--- config.mk ---
export PLATFORM = asap7
export DESIGN_NAME = approx_adder_error_monitor
export DESIGN_NICKNAME = d
export VERILOG_FILES = /design/src/rtl/approx_eval_pkg.sv /design/src/rtl/approx_err_calc.sv /design/src/rtl/approx_adder_error_monitor.sv
export SDC_FILE = /design/constraint.sdc
export NUM_CORES = 1
export LEC_CHECK = 0
export ABC_CLOCK_PERIOD_IN_PS = 885
export BUFFER_PORTS_ARGS = -buffer_cell BUFx2_ASAP7_75t_R
export CAP_MARGIN = 25
export CORE_MARGIN = 1
export CORE_UTILIZATION = 63
export CORNER = BC
export CTS_BUF_LIST = BUFx8_ASAP7_75t_R
export CTS_CLUSTER_DIAMETER = 50
export DETAILED_ROUTE_END_ITERATION = 16
export HOLD_SLACK_MARGIN = 8.0
export PLACE_DENSITY = 0.94
export SLEW_MARGIN = 30
export SYNTH_ARGS = -nofsm -noshare
export SYNTH_HDL_FRONTEND = slang
export SYNTH_SLANG_ARGS = --single-unit
--- constraint.sdc ---
# times in ps, capacitances in fF
create_clock -name clk -period 885 [get_ports clk]
set_input_delay 177 -clock clk [delete_from_list [all_inputs] [get_ports clk]]
set_output_delay 177 -clock clk [all_outputs]
set_load 1 [all_outputs]
--- src/rtl/approx_eval_pkg.sv ---
// Shared types and helpers for the approximate-circuit evaluation harness.
package approx_eval_pkg;

  typedef enum logic [1:0] {IDLE, RUN, FLUSH, DONE} state_e;

  localparam int DEF_IN_BITS = 4;
  localparam int N_VEC       = 2**DEF_IN_BITS;

  // Low half of the vector is operand a, high half is operand b.
  function automatic int unsigned exact_sum(input int unsigned vec, input int unsigned in_bits);
    int unsigned half;
    int unsigned mask;
    half = in_bits / 2;
    mask = (32'd1 << half) - 32'd1;
    return (vec & mask) + ((vec >> half) & mask);
  endfunction

endpackage

--- src/rtl/approx_err_calc.sv ---
// Absolute error of an approximate result against the exact operand sum.
module approx_err_calc
  import approx_eval_pkg::*;
#(
  parameter int IN_BITS  = 4,
  parameter int OUT_BITS = 3
) (
  input  logic [IN_BITS-1:0]  vec_i,
  input  logic [OUT_BITS-1:0] approx_i,
  output logic [OUT_BITS-1:0] err_o
);

  logic [OUT_BITS-1:0] exact;

  always_comb begin
    exact = OUT_BITS'(exact_sum(32'(vec_i), IN_BITS));
    err_o = (approx_i >= exact) ? (approx_i - exact) : (exact - approx_i);
  end

endmodule

--- src/rtl/approx_adder_error_monitor.sv ---
// Sweeps every input vector through an attached approximate adder and
// accumulates error count, max error and the first failing vector.
module approx_adder_error_monitor
  import approx_eval_pkg::*;
#(
  parameter int IN_BITS  = 4,
  parameter int OUT_BITS = 3,
  parameter int ET       = 0
) (
  input  logic                clk,
  input  logic                rst,
  input  logic                start,
  output logic [IN_BITS-1:0]  dut_in,
  input  logic [OUT_BITS-1:0] dut_out,
  output logic                busy,
  output logic                done,
  output logic                pass,
  output logic [IN_BITS:0]    err_count,
  output logic [OUT_BITS-1:0] max_err,
  output logic [IN_BITS-1:0]  first_fail_vec,
  output logic                first_fail_valid
);

  localparam logic [IN_BITS-1:0] LAST_VEC = '1;

  state_e              state_q, state_d;
  logic [IN_BITS-1:0]  dut_in_q;
  logic [IN_BITS-1:0]  vec_q;
  logic [OUT_BITS-1:0] out_q;
  logic                v_q;
  logic [IN_BITS:0]    cnt_q, cnt_d;
  logic [OUT_BITS-1:0] max_q, max_d;
  logic [IN_BITS-1:0]  ffv_q, ffv_d;
  logic                ffval_q, ffval_d;
  logic                pass_q, pass_d;
  logic [OUT_BITS-1:0] err;
  logic                sweep_go;

  assign sweep_go = (state_q == IDLE) && start;

  always_comb begin
    state_d = state_q;
    case (state_q)
      IDLE:    if (start) state_d = RUN;
      RUN:     if (dut_in_q == LAST_VEC) state_d = FLUSH;
      FLUSH:   state_d = DONE;
      DONE:    state_d = IDLE;
      default: state_d = IDLE;
    endcase
  end

  always_ff @(posedge clk) begin
    if (rst) state_q <= IDLE;
    else     state_q <= state_d;
  end

  // Sample stage: one-cycle delay so the DUT path gets a full period to settle.
  always_ff @(posedge clk) begin
    if (rst) begin
      dut_in_q <= '0;
      vec_q    <= '0;
      out_q    <= '0;
      v_q      <= 1'b0;
    end else begin
      v_q <= (state_q == RUN);
      if (state_q == RUN) begin
        vec_q <= dut_in_q;
        out_q <= dut_out;
      end
      if (sweep_go)
        dut_in_q <= '0;
      else if (state_q == RUN && dut_in_q != LAST_VEC)
        dut_in_q <= dut_in_q + 1'b1;
    end
  end

  approx_err_calc #(
    .IN_BITS  (IN_BITS),
    .OUT_BITS (OUT_BITS)
  ) u_err (
    .vec_i    (vec_q),
    .approx_i (out_q),
    .err_o    (err)
  );

  always_comb begin
    cnt_d   = cnt_q;
    max_d   = max_q;
    ffv_d   = ffv_q;
    ffval_d = ffval_q;
    pass_d  = pass_q;
    if (sweep_go) begin
      cnt_d   = '0;
      max_d   = '0;
      ffv_d   = '0;
      ffval_d = 1'b0;
      pass_d  = 1'b0;
    end else begin
      if (v_q) begin
        if (err != '0) begin
          cnt_d = cnt_q + 1'b1;
          if (!ffval_q) begin
            ffv_d   = vec_q;
            ffval_d = 1'b1;
          end
        end
        if (err > max_q) max_d = err;
      end
      // FLUSH folds in the last sample, so max_d is final here.
      if (state_q == FLUSH) pass_d = (int'(max_d) <= ET);
    end
  end

  always_ff @(posedge clk) begin
    if (rst) begin
      cnt_q   <= '0;
      max_q   <= '0;
      ffv_q   <= '0;
      ffval_q <= 1'b0;
      pass_q  <= 1'b0;
    end else begin
      cnt_q   <= cnt_d;
      max_q   <= max_d;
      ffv_q   <= ffv_d;
      ffval_q <= ffval_d;
      pass_q  <= pass_d;
    end
  end

  assign dut_in           = dut_in_q;
  assign busy             = (state_q == RUN) || (state_q == FLUSH);
  assign done             = (state_q == DONE);
  assign pass             = pass_q;
  assign err_count        = cnt_q;
  assign max_err          = max_q;
  assign first_fail_vec   = ffv_q;
  assign first_fail_valid = ffval_q;

endmodule

# == Word-level counts from Yosys, hierarchy flattened ==
# Index checks and enable logic that the tools add are counted.
# word_totals
ff_bits,28
input_bits,6
output_inout_bits,20
# op_classes
n_addsub,5
n_lt_le_gt_ge,3
eq_ne,7
muxes,7
bitwise,1
n_reduce_logical,9
# op_table
cell,n
3-bit 2-to-1 mux,4
2-bit case mux with 4 select lines,1
3-bit subtractor,2
"5-bit by 1-bit adder with 5-bit output, second input constant",1
"4-bit by 1-bit adder with 4-bit output, second input constant",1
"2-bit == test, second input constant",2
"4-bit == test, second input constant",1
2-bit 2-to-1 mux,2
"2-bit != test, second input constant",2
"4-bit != test, second input constant",1
2-bit AND reduction,2
2-bit by 2-bit adder with 3-bit output,1
3-bit >= comparator,1
3-bit > comparator,1
"3-bit by 1-bit <= comparator with 1-bit output, second input constant",1
3-bit AND reduction,1
3-bit nonzero test,1
"2-bit by 1-bit == test with 1-bit output, second input constant",1
1-bit logical AND,2
2-bit zero test,1
2-bit OR reduction,1
1-bit logical OR,1
1-bit inverter,1

# == Logic depth before layout (Yosys ltp) ==
# Gate-level depths: netlist of the first run.
# depth
depth_word,8
mapped_depth,11
depth_no_buf,10

# == Cells and area by module ==
# A second synthesis of the first run with hierarchy kept.
# hier_totals
hier_cells,165
area_unflattened_um2,20.791
# by_module_without_submodules
module,n_inst,cells_per_inst,area_each_um2,seq_area_each_um2
approx_adder_error_monitor,1,142,18.006,8.165
approx_err_calc,1,23,2.785,0.000

# == Worst setup path after synthesis of the first run ==
# OpenSTA, ideal clock, no wires.
# synth_timing
path_kind,register to register
start,register vec_q[0]
end,"register pass_q, in the netlist pass"
setup_time_ps,15.2
t_arrival_ps,299.9
required_time_ps,869.8
setup_slack_ps,569.9
stages_incl_launch_ff,11
n_path_buf,0
synth_period_minus_slack_ps,315.1
cell_sequence,DFFHQNx1 NOR2x1 FAx1 INVx1 OA211x2 AO32x1 NAND2x1 AND4x1 INVx1 AOI21x1 OA211x2
# synth_via
elab_chain_cells,8
elab_cells_between_ends,10
# synth_rtl
element,line_no,rtl
from (decl),approx_adder_error_monitor.sv:28,logic [IN_BITS-1:0] vec_q;
from (signal assigned),approx_adder_error_monitor.sv:67,vec_q <= dut_in_q;
2-bit by 2-bit adder with 3-bit output *,approx_eval_pkg.sv:15,return (vec & mask) + ((vec >> half) & mask);
3-bit subtractor or 3-bit >= comparator (tied branches),approx_err_calc.sv:17,err_o = (approx_i >= exact) ? (approx_i - exact) : (exact - approx_i);
3-bit 2-to-1 mux *,approx_err_calc.sv:17,
3-bit > comparator,approx_adder_error_monitor.sv:107,if (err > max_q) max_d = err;
3-bit 2-to-1 mux *,approx_adder_error_monitor.sv:107,
3-bit 2-to-1 mux *,approx_adder_error_monitor.sv:99,if (v_q) begin
3-bit 2-to-1 mux *,approx_adder_error_monitor.sv:92,if (sweep_go) begin
3-bit by 1-bit <= comparator with 1-bit output *,approx_adder_error_monitor.sv:110,if (state_q == FLUSH) pass_d = (int'(max_d) <= ET);
to (signal assigned),approx_adder_error_monitor.sv:126,pass_q <= pass_d;
to (decl),approx_adder_error_monitor.sv:35,"logic pass_q, pass_d;"
# Mark *: on every way between the ends. The rest lies on a longest branch, timed or not. The select of a mux whose other input is x is not followed.
# A chain may end at the register's enable or synchronous reset.

# == Worst setup path in the final report of the first run ==
# layout_timing
start,register state_q[0]
end,output busy
# layout_via
elab_chain_cells,2
elab_cells_between_ends,3
# layout_rtl
element,line_no,rtl
from (decl),approx_adder_error_monitor.sv:26,"state_e state_q, state_d;"
from (signal assigned),approx_adder_error_monitor.sv:54,else state_q <= state_d;
2-bit by 1-bit == test with 1-bit output or 2-bit == test (tied branches),approx_adder_error_monitor.sv:131,assign busy = (state_q == RUN) || (state_q == FLUSH);
1-bit logical OR *,approx_adder_error_monitor.sv:131,
to (decl),approx_adder_error_monitor.sv:15,"output logic busy,"
# Mark *: on every way between the ends. The rest lies on a longest branch, timed or not.

==> results of run 1 <==
[final cells by class]
cell class                 instances  share of cell area (%)
multi-input combinational        106                    46.9
sequential                        28                    32.9
timing repair buffer              25                    7.34
clock buffer                       3                    2.12
tap                               42                    4.94
inverter                          31                    5.46
clock inverter                     1                   0.294
[state kept, by name (all words and copies together), names as in the netlist]
register          flops
pass                  1
max_err               3
out_q                 3
state_q               2
v_q                   1
dut_in                4
first_fail_vec        4
vec_q                 4
first_fail_valid      1
err_count             5
[logic make-up (layout without fill, tap and decap cells)]
family          after synthesis  after routing  share of synthesized area, %
xor+xnor                      7              7                          5.36
fa+ha+maj                     2              2                          1.54
buf+inv                      38             60                          8.91
compound gates               46             46                          24.9
simple gates                 51             51                          21.7
flops                        28             28                          37.5
[power groups by stage]
stage | combinational [mW] | clock (mW) | sequential (mW)
finish | 0.0368 | 0.0317 | 0.0574
global route | 0.0382 | 0.0334 | 0.0576
CTS | 0.0367 | 0.0320 | 0.0574
detailed placement | 0.0366 | 0 | 0.0590
global placement | 0.0358 | 0 | 0.0589
floorplan | 0.0351 | 0 | 0.0562
[routing by layer]
layer / routed length (microns) / share of wire, %
M7: 0 / 0
M3: 190 / 52
M5: 12 / 3.3
M6: 0 / 0
M4: 39 / 11
M2: 123 / 34
[layout by cell type (no fill, tap or decap), types with 3 or more instances in the layout]
cell type	Yosys	layout
BUFx2	6	25
DFFHQNx1	28	28
NOR2x1	8	8
OR3x1	6	6
NAND2x1	14	14
OAI21x1	3	3
AOI211x1	3	3
AND2x2	5	5
XNOR2x2	3	3
AO21x1	9	9
AOI21x1	4	4
OA211x2	15	15
AND3x1	7	7
OA21x2	7	7
INVx1	31	31
XNOR2x1	3	3
BUFx8	0	3
[worst min path at each step]
stage	from	end	slack, ps
6_report	dut_in[3]	dut_in[3]	40
5_1_grt	dut_in[3]	dut_in[3]	42
4_1_cts	dut_in[3]	dut_in[3]	41
3_5_place_dp	dut_in[3]	dut_in[3]	40
3_3_place_gp	dut_in[3]	dut_in[3]	39
2_1_floorplan	dut_in[3]	dut_in[3]	38
[through the flow]
stage | total power [mW] | worst slack [ps] | cell area [sq um] | util (%)
final | 0.126 | 529 | 24.8 | 75.0
after global routing | 0.129 | 523 | 24.8 | 75.0
after CTS | 0.126 | 530 | 24.8 | 75.0
after detailed placement | 0.0956 | 552 | 24.2 | 73.2
after global placement | 0.0946 | 561 | 24.2 | 73.2
after floorplan | 0.0913 | 570 | 21.8 | -
[worst max-delay path, stage by stage (launching register included)]
cell and delay (ps):
DFFHQNx1 57, INVx1 26, NAND2x1 25, NAND2x1 17
BUFx2 16
==> results.sh, run 1 <==
export IMPL_cts_repair_resized=0
export IMPL_m2_usage_pct=15.1
export IMPL_finalHoldViolCount=0
export IMPL_synthesis_nets=179
export IMPL_drv_slew=0
export IMPL_multi_input_area_sq_um=11.6
export IMPL_postRouteAntennaNets=0
export IMPL_hold_path_class="reg2reg"
export IMPL_use_m3_pct=17.9
export IMPL_synth_area_leaders="DFFHQNx1 (38%), OA211x2 (8.0%), INVx1 (6.2%)"
export IMPL_crit_start="state_q[0]"
export IMPL_worst_slew_pin_slew_ps=112
export IMPL_yosysTopAreaCell="DFFHQNx1"
export IMPL_die_w_microns=7.88
export IMPL_p_leak_nw=15.8
export IMPL_timing_max_cap_violations=0
export IMPL_synth_top_area_share_pct=37.5
export IMPL_placedCellCount=232
export IMPL_gr_total_overflow=0
export IMPL_critPathMaxFanout=9
export IMPL_synthTopCellsByCount="INVx1 (31), DFFHQNx1 (28), OA211x2 (15)"
export IMPL_rows=21
export IMPL_power_density_nw_per_um2=5070
export IMPL_clkPwrFrac_pct=25.2
export IMPL_crit_path_start_kind="flip-flop"
export IMPL_grt_pass1_vias=1492
export IMPL_vias=1545
export IMPL_ff2ff_setup_slack_ps=549
export IMPL_seq_area_sq_um=8.16
export IMPL_timing_slew_headroom_pct=64.9
export IMPL_root_buffer="BUFx8"
export IMPL_p_int_uw=87.3
export IMPL_fillers=172
export IMPL_clkTransAtPathRegs_ps=15
export IMPL_skew_ps=2.11
export IMPL_synth_seq_cells=28
export IMPL_synth_flop_cell="DFFHQNx1"
export IMPL_crit_type="reg2out"
export IMPL_syn_avg_cell_area_sq_um=0.126
export IMPL_worst_ir_drop_vdd_uv=3190
export IMPL_setup_tns_ps=0
export IMPL_setup_viol=0
export IMPL_cts_buffers=3
export IMPL_dp_hpwl_microns=301
export IMPL_drc=0
export IMPL_layout_drive_gt1_share_pct=37.1
export IMPL_stdcell_count=236
export IMPL_period_needed_ps=356
export IMPL_outcome="finished clean"
export IMPL_max_freq_ghz=2.81
export IMPL_async_flop_share_pct=0
export IMPL_clockBufferDepth=2
export IMPL_cts_num_sinks=28
export IMPL_r2r_cells=10
export IMPL_cp_end_kind="output pin"
export IMPL_diodes=0
export IMPL_hold_slack_ps=40.3
export IMPL_top_usage_layer="M3"
export IMPL_synth_area_sq_um=21.8
export IMPL_grt_util_m4_pct=2.99
export IMPL_grt_setup_unrepaired="false"
export IMPL_grt_pass1_wl_microns=618
export IMPL_fin_nets=202
export IMPL_r2r_end="max_err[0]"
export IMPL_power_frac_seq_pct=45.6
export IMPL_ios=26
export IMPL_place_congestion=0.500
export IMPL_synth_cells=172
export IMPL_min_path_cells=1
export IMPL_worstPathArrival_ps=179
export IMPL_cts_hold_buf=0
export IMPL_drt_wirelength_per_cell_microns=1.55
export IMPL_core_sq_um=33.1
export IMPL_netSwitchingPower_uw=38.4
export IMPL_grt_max_degree=17
export IMPL_yosysWarnings=1
export IMPL_cts_tree="built"
export IMPL_switching_share_pct=30.5
export IMPL_endpoint="busy"
export IMPL_vias_per_cell=6.55
export IMPL_postCtsSetupRepairBufs=0
export IMPL_yosysMostFrequentCell="INVx1"
export IMPL_period_share_pct=40.3
export IMPL_post_synth_num_cell_types=32
export IMPL_worstPathRequired_ps=708
export IMPL_synthToLayoutAreaGrowth_pct=14.1
export IMPL_grt_usage_pct=7.99
export IMPL_clock_latency_ps=36
export IMPL_start_util_pct=65.8
export IMPL_drt_initial_drc_count=20
export IMPL_drt_first_pass_iters=3
export IMPL_combPwrFrac_pct=29.2
export IMPL_reg2reg_from="vec_q[2]"
export IMPL_dieArea_sq_um=62.0
export IMPL_yosysSeqAreaShare_pct=37.5
export IMPL_h_tree_depth=1
export IMPL_die_h_microns=7.88
export IMPL_port_buffers=25
export IMPL_wl_microns=366
Power figures use the tool's default switching activity.
==> inputs of run 2 (changes only) <==
- ABC_CLOCK_PERIOD_IN_PS: 885 -> 305
- CORE_UTILIZATION: 63 -> 53
- PLACE_DENSITY: 0.94 -> 0.85
- clock period: 885 -> 305 ps (I/O delays scaled with it)
==> run 2 against run 1 <==
Effect of this change: global-route usage down 1.4 points; die area grew 14%; cell count is 3.4% higher; largest power group unchanged; clock skew down 0.091 ps; register-to-register slack worse by 520 ps.
==> results.sh, run 2 (synthesis results as in run 1) <==
export IMPL_outcome="finished clean"
export IMPL_cts_repair_resized=0
export IMPL_grt_max_degree=17
export IMPL_grt_setup_unrepaired="false"
export IMPL_grt_usage_pct=6.62
export IMPL_drt_wirelength_per_cell_microns=1.45
export IMPL_min_path_cells=2
export IMPL_fillers=185
export IMPL_diodes=0
export IMPL_root_buffer="BUFx8"
export IMPL_timing_max_cap_violations=0
export IMPL_place_ws_ps=-10.4
export IMPL_worstPathArrival_ps=310
export IMPL_layout_drive_gt1_share_pct=38.9
export IMPL_cts_num_sinks=28
export IMPL_dp_hpwl_microns=287
export IMPL_gr_total_overflow=0
export IMPL_cts_buffers=3
export IMPL_h_tree_depth=1
export IMPL_hold_path_class="in2reg"
export IMPL_reg2reg_from="vec_q[0]"
export IMPL_period_share_pct=92.0
export IMPL_r2r_cells=10
export IMPL_setup_ws_ps=24.4
export IMPL_power_density_nw_per_um2=14500
export IMPL_setup_viol=0
export IMPL_vias=1482
export IMPL_clockBufferDepth=2
export IMPL_critPathMaxFanout=6
export IMPL_skew_ps=2.02
export IMPL_worst_ir_drop_vdd_uv=4810
export IMPL_vias_per_cell=6.07
export IMPL_clkTransAtPathRegs_ps=16
export IMPL_wl_m3_microns=176
export IMPL_die_w_microns=8.41
export IMPL_ff2ff_setup_slack_ps=24
export IMPL_ios=26
export IMPL_core_sq_um=39.6
export IMPL_rows=23
export IMPL_p_total_uw=368
export IMPL_crit_path_start_kind="flip-flop"
export IMPL_drt_first_pass_iters=3
export IMPL_largest_reg_flops=5
export IMPL_crit_type="reg2reg"
export IMPL_grt_pass1_wl_microns=599
export IMPL_grt_pass1_vias=1398
export IMPL_die_h_microns=8.41
export IMPL_timing_slew_headroom_pct=76.6
export IMPL_postRouteAntennaNets=0
export IMPL_drt_initial_drc_count=13
export IMPL_synthToLayoutAreaGrowth_pct=16.3
export IMPL_cts_hold_buf=0
export IMPL_route_m4_wl_microns=34
export IMPL_cp_end_kind="flip-flop"
export IMPL_finalHoldViolCount=0
export IMPL_min_from="rst"
export IMPL_worst_slew_pin_slew_ps=74.9
export IMPL_place_congestion=0.511
export IMPL_port_buffers=25
export IMPL_drc=0
export IMPL_worstPathRequired_ps=334
export IMPL_cts_tree="built"
export IMPL_drv_slew=0
export IMPL_wl_m2_microns=134
export IMPL_period_needed_ps=281
export IMPL_p_leak_nw=16.3
export IMPL_fin_nets=206
export IMPL_postCtsSetupRepairBufs=2
export IMPL_min_to="state_q[1]"
export IMPL_wl_microns=355
export IMPL_dieArea_sq_um=70.7
export IMPL_r2r_end="err_count[4]"
export IMPL_final_common_cell="INVx1"
export IMPL_start_util_pct=55.0
export IMPL_final_cell_mix="INVx1 (31), DFFHQNx1 (27), BUFx2 (25), OA211x2 (15), NAND2x1 (14)"
export IMPL_clock_latency_ps=36
export IMPL_max_freq_ghz=3.56
[run 2: routing by layer]
layer | global-route usage [%] | vias up | share of wire (%)
M1 | - | 620 | -
M2 | 14.3 | 767 | 38
M3 | 13.8 | 80 | 50
M4 | 2.22 | 15 | 9.6
M5 | 1.76 | 0 | 2.8
M6 | 0 | 0 | 0
M7 | 0 | - | 0
[run 2: power by group]
part | switching (mW) | internal (mW)
Combinational | 0.0548 | 0.0563
Sequential | 0.0111 | 0.154
Clock | 0.0447 | 0.0466
Total | 0.111 | 0.257
[run 2: worst max path at each step]
stage | from | end | depth (start not counted)
after global routing | vec_q[0] | err_count[4] | 10
after global placement | vec_q[0] | pass | 10
after floorplan | vec_q[0] | err_count[4] | 9
final | vec_q[0] | err_count[4] | 10
after CTS | vec_q[0] | err_count[4] | 10
after detailed placement | vec_q[0] | pass | 10
[run 2: critical path: stages, from the launching register on]
cell,delay [ps]
DFFHQNx2,44
NOR2x1,14
FAx1,48
BUFx3,19
XNOR2x2,26
AND2x2,15
AO21x2,22
OR3x2,30
OR3x2,28
XNOR2x1,11
AND2x4,15
[run 2: cell type report]
cell class / count / area (sq um) / area share (%)
clock buffers: 3 / 0.525 / 2.07
multi-input cells: 106 / 11.6 / 46.1
inverters: 31 / 1.36 / 5.36
flip-flops and latches: 28 / 8.18 / 32.3
repair buffers: 29 / 2.17 / 8.59
well taps: 46 / 1.34 / 5.30
clock inverters: 1 / 0.0729 / 0.288
[run 2: stage by stage]
stage	hold slack [ps]	utilization [%]	setup TNS (ps)	instance area [sq um]	cells
after floorplan	37.7	-	-13.1	21.8	172
after global placement	38.7	62.0	-5.53	24.5	238
after detailed placement	39.5	62.0	-27.7	24.5	238
after CTS	35.4	63.9	0	25.3	244
after global routing	37.3	63.9	0	25.3	244
final	35.1	63.9	0	25.3	244
==> inputs of run 3 (changes only) <==
- ABC_AREA: default -> 1
==> run 3 against run 2 <==
Effect of this change: global-route usage down 0.12 points; wire length up 4.5%; combinational power up 59%; via count up 10%; area after synthesis up 8.2%; synthesized cell count up 16%.
==> results.sh, run 3 <==
export IMPL_skew_ps=1.73
export IMPL_grt_setup_unrepaired="false"
export IMPL_layout_drive_gt1_share_pct=34.5
export IMPL_hold_path_class="in2reg"
export IMPL_place_area_sq_um=26.8
export IMPL_crit_start="vec_q[0]"
export IMPL_cts_repair_resized=0
export IMPL_async_flop_share_pct=0
export IMPL_vias=1630
export IMPL_r2r_cells=14
export IMPL_synth_area_sq_um=23.5
export IMPL_period_share_pct=93.3
export IMPL_synthesis_nets=206
export IMPL_yosysWarnings=1
export IMPL_grt_pass1_vias=1577
export IMPL_worst_slew_pin_slew_ps=63.9
export IMPL_dieArea_sq_um=75.1
export IMPL_worstPathArrival_ps=308
export IMPL_final_cell_mix="INVx1 (39), DFFHQNx1 (28), BUFx2 (25), NOR2x1 (20), OA21x2 (18)"
export IMPL_synthTopCellsByCount="INVx1 (39), DFFHQNx1 (28), NOR2x1 (21)"
export IMPL_finalHoldViolCount=0
export IMPL_drc=0
export IMPL_ff2ff_setup_slack_ps=20
export IMPL_grt_max_degree=16
export IMPL_crit_type="reg2reg"
export IMPL_p_leak_nw=17.4
export IMPL_vias_per_cell=5.88
export IMPL_fin_area_sq_um=27.7
export IMPL_synth_cells=199
export IMPL_postRouteAntennaNets=0
export IMPL_min_from="rst"
export IMPL_grt_usage_pct=6.50
export IMPL_yosysTopAreaCell="DFFHQNx1"
export IMPL_p_total_uw=445
export IMPL_diodes=0
export IMPL_grt_pass1_wl_microns=652
export IMPL_worst_ir_drop_vdd_uv=3290
export IMPL_synthToLayoutAreaGrowth_pct=17.5
export IMPL_cts_buffers=3
export IMPL_rows=24
export IMPL_yosysMostFrequentCell="INVx1"
export IMPL_reg2reg_from="vec_q[0]"
export IMPL_crit_path_start_kind="flip-flop"
export IMPL_start_util_pct=55.2
export IMPL_wl_microns=371
export IMPL_post_synth_num_cell_types=27
export IMPL_setup_viol=0
export IMPL_worstPathRequired_ps=329
export IMPL_ios=26
export IMPL_largest_reg_flops=5
export IMPL_final_util_pct=64.8
export IMPL_cp_end_kind="flip-flop"
export IMPL_place_ws_ps=-21.0
export IMPL_h_tree_depth=1
export IMPL_synth_top_area_share_pct=34.7
export IMPL_die_w_microns=8.67
export IMPL_cts_num_sinks=28
export IMPL_drt_wirelength_per_cell_microns=1.34
export IMPL_max_freq_ghz=3.51
export IMPL_drv_slew=0
export IMPL_syn_avg_cell_area_sq_um=0.118
export IMPL_dp_hpwl_microns=293
export IMPL_gr_total_overflow=0
export IMPL_place_congestion=0.515
export IMPL_synth_seq_cells=28
export IMPL_final_common_cell="INVx1"
export IMPL_cts_tree="built"
export IMPL_clock_latency_ps=36
export IMPL_core_sq_um=42.7
export IMPL_drt_first_pass_iters=2
export IMPL_critPathMaxFanout=5
export IMPL_outcome="finished clean"
export IMPL_drt_initial_drc_count=28
export IMPL_yosysSeqAreaShare_pct=34.7
export IMPL_root_buffer="BUFx8"
export IMPL_die_h_microns=8.67
export IMPL_wl_m3_microns=185
export IMPL_fin_nets=237
export IMPL_period_needed_ps=285
export IMPL_synth_flop_cell="DFFHQNx1"
export IMPL_power_density_nw_per_um2=16100
export IMPL_synth_area_leaders="DFFHQNx1 (35%), NOR2x1 (7.8%), OA21x2 (7.8%)"
export IMPL_min_path_cells=2
export IMPL_wl_m2_microns=149
export IMPL_timing_slew_headroom_pct=80.0
export IMPL_port_buffers=25
export IMPL_clockBufferDepth=2
export IMPL_r2r_end="pass"
export IMPL_timing_max_cap_violations=0
export IMPL_clkTransAtPathRegs_ps=14
export IMPL_route_m4_wl_microns=25
export IMPL_min_to="vec_q[1]"
export IMPL_setup_ws_ps=20.5
-- run 3: how the worst max path moves through the flow --
stage            to  slack [ps]  cells after the start
3_3_place_gp   pass         -13                     14
2_1_floorplan  pass         -13                     14
3_5_place_dp   pass         -21                     14
5_1_grt        pass           7                     14
4_1_cts        pass          11                     14
6_report       pass          20                     14
-- run 3: metal layers --
| layer | up-vias | part of all wire [%] | global-route usage, % |
|---|---|---|---|
| M5 | 0 | 3.0 | 2.15 |
| M3 | 78 | 50 | 13.2 |
| M2 | 846 | 40 | 14.2 |
| M4 | 19 | 6.7 | 1.94 |
| M7 | - | 0 | 0 |
| M6 | 0 | 0 | 0 |
| M1 | 687 | - | - |
-- run 3: area by class of cell --
type / instances / area, sq um
clock buffer: 4 / 0.700
fill: 234 / 15.0
inverter: 43 / 1.95
multi-input combinational: 125 / 13.3
sequential: 28 / 8.16
tap: 48 / 1.40
timing repair buffer: 29 / 2.17
-- run 3: logic make-up after synthesis --
family,after synthesis,synth area share [%]
AO/OA/AOI/OAI,61,28.4
XOR/XNOR,4,2.79
adder cells (fa/ha/maj),1,0.867
buffers and inverters,46,9.23
flip-flops,28,34.7
AND/OR/NAND/NOR,59,24.1
-- run 3: report_power, final --
| part | internal, mW | switching (mW) | leakage [nW] |
|---|---|---|---|
| sequential | 0.154 | 0.0110 | 4.59 |
| combinational | 0.0724 | 0.105 | 12.2 |
| clock | 0.0595 | 0.0429 | 0.609 |
-- run 3: repair_timing --
item                                    in CTS  in global routing
hold endpoints to repair                     0                  0
setup buffers                                1                  1
endpoints found under the setup margin       5                  1
hold buffers                                 0                  0
pin swaps                                    1                  1
-- run 3: critical path, stage by stage (launching register included) --
cell and delay (ps):
DFFHQNx1 41, NOR2x1 14, FAx1 34, BUFx3 20, XNOR2x2 30, OAI21x1 12
AOI21x1 23, NOR2x1 20, NOR2x2 11, OAI21x1 9, AOI21x1 17, NAND2x1 11
AOI21x1 11, NAND2x1 8, AOI21x1 9
-- run 3: metrics by stage --
step	std cells	setup TNS (ps)	hold slack (ps)
after floorplan	199	-24.6	43.8
after global placement	271	-22.3	45.1
after detailed placement	271	-55.8	45.4
after CTS	276	0	32.8
after global routing	277	0	33.2
final	277	0	33.0
